`src/rtl/sub_serial_pkg.sv`:
```
// Shared definitions for the serial arithmetic units: control FSM encoding
// and default datapath sizing.
package sub_serial_pkg;

  localparam int WIDTH_DEF = 8;
  localparam int CNT_W_DEF = 3;

  // Encoding is shared with the serial adder's control FSM; code 3 is unused.
  localparam logic [1:0] ST_IDLE = 2'd0;
  localparam logic [1:0] ST_SUB  = 2'd1;
  localparam logic [1:0] ST_DONE = 2'd2;

  typedef enum logic [1:0] {
    IDLE = ST_IDLE,
    SUB  = ST_SUB,
    DONE = ST_DONE
  } state_t;

endpackage

```
`src/rtl/serial_fs.sv`:
```
// Combinational 1-bit full subtractor: d = x - y - bin, bout = borrow out.
module serial_fs (
  input  logic x,
  input  logic y,
  input  logic bin,
  output logic d,
  output logic bout
);

  assign d    = x ^ y ^ bin;
  assign bout = (~x & y) | (~x & bin) | (y & bin);

endmodule

```
`src/rtl/sub_serial.sv`:
```
// Bit-serial subtractor: latches a/b on en, produces a - b LSB first over
// WIDTH cycles using a single borrow flop, then holds the result in DONE.
module sub_serial
  import sub_serial_pkg::*;
#(
  parameter int WIDTH = WIDTH_DEF,
  parameter int CNT_W = CNT_W_DEF
) (
  input  logic             clk,
  input  logic             rst,
  input  logic             en,
  input  logic [WIDTH-1:0] a,
  input  logic [WIDTH-1:0] b,
  output logic [WIDTH-1:0] out,
  output logic             borrow,
  output logic             done
);

  localparam logic [CNT_W-1:0] LAST_CNT = CNT_W'(WIDTH - 1);

  state_t           state;
  state_t           state_nxt;
  logic             start;
  logic             step;
  logic             last;

  logic [WIDTH-1:0] a_reg;
  logic [WIDTH-1:0] b_reg;
  logic [CNT_W-1:0] count;
  logic             brw;
  logic             d_bit;
  logic             brw_nxt;

  always_ff @(posedge clk or negedge rst) begin
    if (!rst) state <= IDLE;
    else      state <= state_nxt;
  end

  always_comb begin
    state_nxt = state;
    start     = 1'b0;
    step      = 1'b0;
    last      = 1'b0;
    case (state)
      IDLE: begin
        if (en) begin
          start     = 1'b1;
          state_nxt = SUB;
        end
      end
      SUB: begin
        step = 1'b1;
        if (count == LAST_CNT) begin
          last      = 1'b1;
          state_nxt = DONE;
        end
      end
      DONE: begin
        if (en) state_nxt = IDLE;
      end
      default: state_nxt = IDLE;
    endcase
  end

  serial_fs u_fs (
    .x   (a_reg[0]),
    .y   (b_reg[0]),
    .bin (brw),
    .d   (d_bit),
    .bout(brw_nxt)
  );

  // Operand shift registers: present the next bit pair at position 0.
  always_ff @(posedge clk or negedge rst) begin
    if (!rst) begin
      a_reg <= '0;
      b_reg <= '0;
    end else if (start) begin
      a_reg <= a;
      b_reg <= b;
    end else if (step) begin
      a_reg <= a_reg >> 1;
      b_reg <= b_reg >> 1;
    end
  end

  // Running borrow and bit counter.
  always_ff @(posedge clk or negedge rst) begin
    if (!rst) begin
      brw   <= 1'b0;
      count <= '0;
    end else if (start) begin
      brw   <= 1'b0;
      count <= '0;
    end else if (step) begin
      brw   <= brw_nxt;
      count <= count + CNT_W'(1);
    end
  end

  // Result fills from the MSB so the first (LSB) bit lands at bit 0 last.
  always_ff @(posedge clk or negedge rst) begin
    if (!rst)       out <= '0;
    else if (start) out <= '0;
    else if (step)  out <= {d_bit, out[WIDTH-1:1]};
  end

  always_ff @(posedge clk or negedge rst) begin
    if (!rst)       borrow <= 1'b0;
    else if (start) borrow <= 1'b0;
    else if (last)  borrow <= brw_nxt;
  end

  assign done = (state == DONE);

endmodule

```
`config.mk`:
```
export PLATFORM = asap7
export DESIGN_NAME = sub_serial
export DESIGN_NICKNAME = d
export VERILOG_FILES = /design/src/rtl/sub_serial_pkg.sv /design/src/rtl/serial_fs.sv /design/src/rtl/sub_serial.sv
export SDC_FILE = /design/constraint.sdc
export NUM_CORES = 1
export LEC_CHECK = 0
export BUFFER_PORTS_ARGS = -buffer_cell BUFx2_ASAP7_75t_R
export CAP_MARGIN = 20
export CELL_PAD_IN_SITES_DETAIL_PLACEMENT = 0
export CELL_PAD_IN_SITES_GLOBAL_PLACEMENT = 2
export CORE_MARGIN = 2.5
export CORE_UTILIZATION = 38
export CORNER = BC
export CTS_CLUSTER_SIZE = 20
export DETAILED_ROUTE_END_ITERATION = 16
export PLACE_DENSITY = 0.83
export SYNTH_ARGS = -nofsm -noshare
export SYNTH_HDL_FRONTEND = slang
export SYNTH_SLANG_ARGS = --single-unit
```
`constraint.sdc`:
```
# times in ps, capacitances in fF
create_clock -name clk -period 170 [get_ports clk]
set_input_delay 8.5 -clock clk [delete_from_list [all_inputs] [get_ports clk]]
set_output_delay 8.5 -clock clk [all_outputs]
set_load 2 [all_outputs]
```
Yosys cells after proc, flatten, opt, wreduce, memory -nomap -nowiden
Cells that the tools add are included.
- bitwise operators: 8
- reduce and logical (&&, ||, !) cells: 4
- eq/ne operators: 6
- $add $sub $neg: 1
- muxes and demuxes: 21
- operator list (kind ; number):
    two-way mux 8 bit ; 6
    two-way mux 1 bit ; 9
    two-way mux 2 bit ; 3
    two-way mux 3 bit ; 2
    != test 2 bit (second input constant) ; 3
    one-hot mux 2 bit (3 select lines) ; 1
    nonzero test 2 bit ; 2
    adder 3 x 1 -> 3 bit (second input constant) ; 1
    AND 1 bit ; 3
    == test 3 bit (second input constant) ; 1
    AND reduction 3 bit ; 1
    == test 2 x 1 -> 1 bit (second input constant) ; 1
    == test 2 bit (second input constant) ; 1
    zero test 2 bit ; 1
    bitwise OR 1 bit ; 2
    XOR 1 bit ; 2
    NOT 1 bit ; 1
- input port bits: 19
- logic and storage cells: 47
- register bits after elaboration: 31
- output and inout port bits: 10

Depth between registers and ports, before layout
Gate-level depths: netlist of run 1.
- word-level depth: 6
- mapped depth: 5
- depth with buffers taken out: 4

Cells and area by module
A second synthesis of run 1 with hierarchy kept.
- cells, all modules: 153
- area, all modules: 23.736 um^2
- modules (own cells, without submodules) (module ; cells an instance ; area each (um^2) ; seq. area each (um^2) ; instances):
    sub_serial ; 150 ; 23.386 ; 11.751 ; 1
    serial_fs ; 3 ; 0.350 ; 0.000 ; 1

Worst setup path before layout of run 1
No wires, ideal clock.
- path type: reg-to-reg
- start point: reg state[0]
- end point: reg count[2]
- stages on the path, launching flop included: 6
- buffers on the path: 1
- period minus slack after synthesis: 137.3 ps
- required time: 155.0 ps
- setup time: 15.0 ps
- setup slack: 32.7 ps
- arrival time: 122.2 ps
- path through: DFFASRHQNx1 INVx3 OAI21x1 BUFx6f OR3x1 AOI21x1
- word-level cells in the longest chain between the ends: 3
- elaborated cells on any way between the ends: 6
- those cells by class: eq/ne (1); mux (3); reduce/logical (2)
- RTL lines (element ; RTL line ; source):
    start: declaration ; sub_serial.sv:21 ; state_t state;
    start signal: assignment ; sub_serial.sv:36 ; else state <= state_nxt;
    == test 2 x 1 -> 1 bit or zero test 2 bit (tied branches) ; sub_serial.sv:44 ; case (state)
    two-way mux 1 bit ; sub_serial.sv:44 ;
    nonzero test 2 bit (no line) or two-way mux 3 bit (tied branches) ; - ;
    end signal: assignment ; sub_serial.sv:97 ; count <= count + CNT_W'(1);
    end: declaration ; sub_serial.sv:29 ; logic [CNT_W-1:0] count;
Several ways; a longest one is shown, not always the timed one.
A chain may end at the register's enable or synchronous reset.

Worst setup path in the final report of run 1
- start point: reg state[0]
- end point: out done
- word-level cells in the longest chain between the ends: 1
- RTL lines (element ; RTL line ; source):
    == test 2 bit ; sub_serial.sv:114 ; assign done = (state == DONE);
    end: declaration ; sub_serial.sv:16 ; output logic done
No other way between the ends.

==> impl_metrics.py, run 1 <==
metrics = {
    "floorplan": {
        "die_w_um": 12.8,
        "fp.dieH_um": 12.8,
        "coreArea_um2": 58.4,
        "initial_utilization": 0.393,
        "rows": 28,
        "io_pins": 29,
        "dieArea_um2": 163,
    },
    "hold_path": {
        "hold_class": "primary input to asynchronous set/reset pin",
    },
    "synthesis": {
        "synth_comb_area_leader": "compound AO/OA/AOI/OAI gates",
        "yosysUniqueCellTypes": 25,
        "synth_top_area_cell": "DFFASRHQNx1",
        "synth-seq-cells": 31,
        "async_flop_share": 1.00,
        "synth-compound-area-share": 0.239,
        "synthSimpleGateAreaFrac": 0.107,
        "synth_cells": 152,
        "synthDominantCellAreaShare": 0.512,
        "ys_seq_area_frac": 0.512,
        "synth_warnings": 1,
        "synth.area.top_cells": "DFFASRHQNx1 (51%), AOI22x1 (7.6%), AO21x1 (6.1%), AND3x1 (5.7%), INVx1 (5.5%)",
        "netlist_area_um2": 22.9,
        "syn_area_per_cell_um2": 0.151,
        "synth-xor-area-share": 0.0146,
        "synth-adder-area-share": 0.00572,
        "synthFlopType": "DFFASRHQNx1",
    },
    "routing": {
        "routedWlPerCell_um": 1.70,
        "drt-total-wl_um": 478,
        "ant_nets": 0,
        "drtPass1Iterations": 3,
        "drt_drc_violations_left": 0,
        "vias_per_cell": 5.79,
        "dr_total_vias": 1633,
        "drt_iter0_drc": 38,
    },
    "power_and_ir_drop": {
        "p_switching_uw": 516,
        "pwr-share-clk": 0.135,
        "p_comb_frac": 0.483,
        "p_int_uw": 893,
        "p_per_area_mw_per_mm2": 48600,
        "swShare": 0.366,
        "finalPower_uw": 1410,
        "peakVddDrop_mv": 7.24,
        "p_leak_uw": 0.0127,
        "pwr-share-seq": 0.381,
    },
    "sta": {
        "tns_ps": 0,
        "slew_viol_final": 0,
        "hold_viol_final": 0,
        "relSlewSlack": 0.754,
        "period_share": 0.952,
        "rsz0062_at_grt": "false",
        "fin_crit_ps": 162,
        "setup_violations": 0,
        "tightest_slew_ps": 78.8,
        "setup_ws_ps": 8.24,
        "fmax_ghz": 6.18,
        "finClkSkew_ps": 3.00,
    },
    "worst_setup_path": {
        "crit_chain": "BUFx3 > AND2x2 > BUFx2",
        "critPathKind": "flip-flop to primary output",
        "required_ps": 162,
        "worstPathArrival_ps": 153,
        "slowest_stage": "DFFASRHQNx1",
        "r2r_setup_slack_ps": 18,
        "cp_top_family": "flip-flops",
        "critPathMaxFanout": 19,
        "critical_path.max_stage_delay_ps": 50,
        "worstSetupStartpointType": "flip-flop",
        "path_buf_inv": 2,
        "cp-end-kind": "primary output",
    },
    "global_routing": {
        "grt_pass1_vias": 1591,
        "grt.total_usage": 0.0361,
        "overflow": 0,
        "grt_max_degree": 25,
        "grt_pass1_wl_um": 755,
    },
    "clocking": {
        "cts_buffers": 5,
        "cts_root_buf": "BUFx2",
        "clock_sinks": 31,
        "cts_tree": "built",
        "cts_buffer_depth": 2,
        "clock_latency_ps": 37,
        "htree_levels": 2,
        "clkTransAtPathRegs_ps": 20,
    },
    "final_layout": {
        "multiInputGateArea_um2": 8.41,
        "stdcell_area_um2": 29.0,
        "drive_above_1_share": 0.283,
        "syn_to_final_growth_pct": 26.4,
        "fill_cells": 336,
        "seqCellArea_um2": 11.8,
        "nNetsFinal": 244,
        "n_antenna_cell": 0,
    },
    "placement": {
        "dp_hpwl_um": 344,
        "pre_cts_ws_ps": 22.4,
        "placed_area_um2": 27.1,
        "routabilityCongestion": 0.531,
        "io_buffers": 28,
    },
    "run": {
        "maxCapViolCount": 0,
    },
    "status": {
        "outcome": "completed",
    },
}
[final timing paths]
kind / from / end / depth (start not counted)
setup / recovery: state[0] / done / 3
hold / removal: rst / brw / 4
setup reg to reg: state[1] / count[1] / 5
hold reg to reg: a_reg[4] / a_reg[4] / 1
max in group asynchronous: rst / a_reg[0] / 5
min in group clk: en / state[1] / 3
[layout make-up]
type	instances	share of cell area
repair buffers	47	0.128
inverters	30	0.0463
flip-flops and latches	31	0.405
tie cells	31	0.0468
well taps	56	0.0563
clock buffers	8	0.0272
multi-input cells	79	0.290
[cell usage after synthesis, drive strengths merged, types with 2 or more instances]
master	instances
INV	30
AOI21	2
AO32	10
AND2	2
NOR2	4
AO21	16
OA21	3
BUF	11
AO22	3
AND3	15
DFFASRHQN	31
OR3	4
OAI21	2
AOI22	12
XNOR2	2
[timing repair]
item,CTS,global route
setup buffers,0,3
setup endpoints to repair,1,1
gates cloned,1,0
pin swaps,0,0
hold endpoints to repair,34,0
hold buffers,9,0
gates resized for setup,1,0
[placed cells by master (no fill, tap or decap), drive strengths merged]
cell,count
DFFASRHQN,31
MAJ,1
NAND2,1
TIEHI,31
OAI21,2
AOI21,2
AOI22,12
INV,30
AND3,15
AND2,2
AO21,16
OR3,4
AND4,1
OR2,1
NOR2,4
AO32,10
OA21,3
BUF,55
XNOR2,2
AO22,3
[kinds of logic (layout without fill, tap and decap cells)]
logic type,after synthesis,after routing
AOI/OAI and AO/OA,48,48
xor gates and xnor gates,2,2
adders and majority gates,1,1
buffers and inverters,41,85
DFF,31,31
other,1,31
and+or+nand+nor,28,28
[power groups by stage]
| stage | Sequential (µW) | Combinational, µW | Clock (µW) |
|---|---|---|---|
| 6_report | 537 | 681 | 191 |
| 5_1_grt | 545 | 717 | 203 |
| 4_1_cts | 538 | 676 | 195 |
| 3_5_place_dp | 546 | 662 | 0 |
| 3_3_place_gp | 543 | 652 | 0 |
| 2_1_floorplan | 535 | 604 | 0 |
[metrics by stage]
stage,hold slack (ps),utilization,instances
after global placement,26.1,0.465,261
final,3.08,0.497,282
after CTS,1.86,0.492,279
after floorplan,-8.40,-,182
after global routing,1.94,0.497,282
after detailed placement,26.4,0.465,261
[routing by layer]
layer / part of all wire / wire length, µm / track usage
M2: 0.36 / 174 / 0.0733
M3: 0.46 / 222 / 0.0662
M4: 0.10 / 50 / 0.0196
M5: 0.063 / 30 / 0.0185
M6: 0 / 0 / 0
M7: 0 / 0 / 0
[worst min-delay path: cells and delay by family]
family,cells,cell delay [ps]
buffers and inverters,4,52
(Power assumes the default switching activity.)
==> run 2: changes to the inputs <==
BUFFER_PORTS_ARGS = unset   (was -buffer_cell BUFx2_ASAP7_75t_R)
CORE_UTILIZATION = 42   (was 38)
DONT_BUFFER_PORTS = 1   (was unset)
GPL_TIMING_DRIVEN = 0   (was unset)
==> run 2 against run 1 <==
- clock power up 7%
- via count up 1.2%
- combinational power up 1%
- global-route usage up 0.56 points
- critical path type unchanged
- critical endpoint unchanged
- highest routed layer unchanged
==> impl_metrics.py, run 2 (synthesized netlist as in run 1, its figures left out) <==
metrics = {
    "power_and_ir_drop": {
        "finalPower_uw": 1430,
        "peakVddDrop_mv": 8.23,
        "p_per_area_mw_per_mm2": 49800,
        "p_leak_uw": 0.0126,
    },
    "global_routing": {
        "overflow": 0,
        "use_m2": 0.0865,
        "busiest_layer": "M2",
        "use_m4": 0.0230,
        "grt.total_usage": 0.0417,
        "grt_pass1_wl_um": 816,
        "grt.m3_usage": 0.0821,
        "grt_max_degree": 26,
        "grt_pass1_vias": 1632,
    },
    "sta": {
        "slew_viol_final": 0,
        "hold_viol_final": 0,
        "tightest_slew_ps": 83.0,
        "rsz0062_at_grt": "false",
        "tns_ps": 0,
        "relSlewSlack": 0.741,
        "finClkSkew_ps": 2.59,
        "fin_crit_ps": 162,
        "period_share": 0.952,
        "fmax_ghz": 6.18,
        "setup_violations": 0,
    },
    "final_layout": {
        "final_cell_mix": "BUFx2 (38), DFFASRHQNx1 (31), TIEHIx1 (31), INVx1 (29), AO21x1 (16)",
        "nNetsFinal": 238,
        "drive_above_1_share": 0.264,
        "final_common_cell": "BUFx2",
        "syn_to_final_growth_pct": 25.6,
        "n_antenna_cell": 0,
    },
    "routing": {
        "dr_total_vias": 1652,
        "drt_iter0_drc": 55,
        "ant_nets": 0,
        "drtPass1Iterations": 4,
        "drt-total-wl_um": 512,
        "vias_per_cell": 6.07,
        "drt_drc_violations_left": 0,
        "routedWlPerCell_um": 1.88,
    },
    "clocking": {
        "htree_levels": 2,
        "ctsHoldBuffers": 30,
        "cts_tree": "built",
        "cts_root_buf": "BUFx2",
        "postCtsSetupBuffers": 0,
        "cts_buffers": 5,
        "clkTransAtPathRegs_ps": 22,
        "clock_sinks": 31,
        "cts-resized-gates": 0,
        "clock_latency_ps": 37,
        "cts_buffer_depth": 2,
    },
    "hold_path": {
        "hold_class": "primary input to flip-flop",
    },
    "worst_setup_path": {
        "cp-end-kind": "primary output",
        "required_ps": 162,
        "worstPathArrival_ps": 153,
        "slowest_stage": "DFFASRHQNx1",
        "crit_chain": "BUFx2 > INVx1 > AND2x2",
        "path_buf_inv": 2,
        "worstSetupStartpointType": "flip-flop",
        "critPathKind": "flip-flop to primary output",
        "cp_top_family": "flip-flops",
        "critical_path.max_stage_delay_ps": 55,
        "critPathMaxFanout": 10,
    },
    "placement": {
        "dp_hpwl_um": 366,
        "io_buffers": 0,
        "routabilityCongestion": 0.541,
    },
    "floorplan": {
        "rows": 26,
        "io_pins": 29,
        "dieArea_um2": 153,
        "initial_utilization": 0.445,
        "coreArea_um2": 51.6,
        "die_w_um": 12.4,
        "fp.dieH_um": 12.4,
    },
    "status": {
        "outcome": "completed",
    },
    "run": {
        "maxCapViolCount": 0,
    },
}
run 2: final cells by class:
| class | count | area, µm² |
|---|---|---|
| fillers | 289 | 22.8 |
| multi-input cells | 79 | 8.41 |
| clock buffers | 7 | 0.773 |
| clock inverters | 1 | 0.0729 |
| flip-flops and latches | 31 | 11.8 |
| well taps | 52 | 1.52 |
| plain buffers | 11 | 1.39 |
| repair buffers | 30 | 2.19 |
| tie cells | 31 | 1.36 |
| inverters | 30 | 1.34 |
run 2: tightest hold or removal path: cells and delay by family:
family / cells / cell delay (ps)
buffers and inverters: 1 / 12
and+or+nand+nor: 1 / 9
AOI/OAI and AO/OA: 2 / 27
run 2: power by group:
| part | leakage, µW | internal [µW] | switching (µW) |
|---|---|---|---|
| sequential | 0.00354 | 446 | 91.3 |
| clock | 0.000647 | 108 | 97.0 |
| combinational | 0.00843 | 347 | 342 |
run 2: routing by layer:
layer	up-vias	routed length [µm]
M7	-	0
M6	0	0
M5	0	19
M4	19	56
M3	107	253
M2	907	184
M1	619	-
run 2: metrics by stage:
stage / util / setup slack (ps) / cell area, µm² / cells / hold WS (ps)
after global placement: 0.500 / 25.8 / 25.8 / 234 / -7.05
after global routing: 0.559 / 0.504 / 28.8 / 272 / 4.07
after detailed placement: 0.500 / 24.9 / 25.8 / 234 / -7.07
after floorplan: - / 32.7 / 24.2 / 182 / -8.40
after CTS: 0.559 / 7.17 / 28.8 / 272 / 4.92
final: 0.559 / 8.18 / 28.8 / 272 / 6.06
run 2: worst paths after layout:
check / slack [ps] / start / endpoint / cells past startpoint
min in group asynchronous: 12 / rst / count[2] / 5
setup / recovery: 8 / state[1] / done / 3
max in group asynchronous: 123 / rst / b_reg[2] / 5
hold reg to reg: 38 / b_reg[3] / b_reg[3] / 1
hold / removal: 6 / en / a_reg[0] / 4
setup reg to reg: 19 / state[0] / a_reg[6] / 5
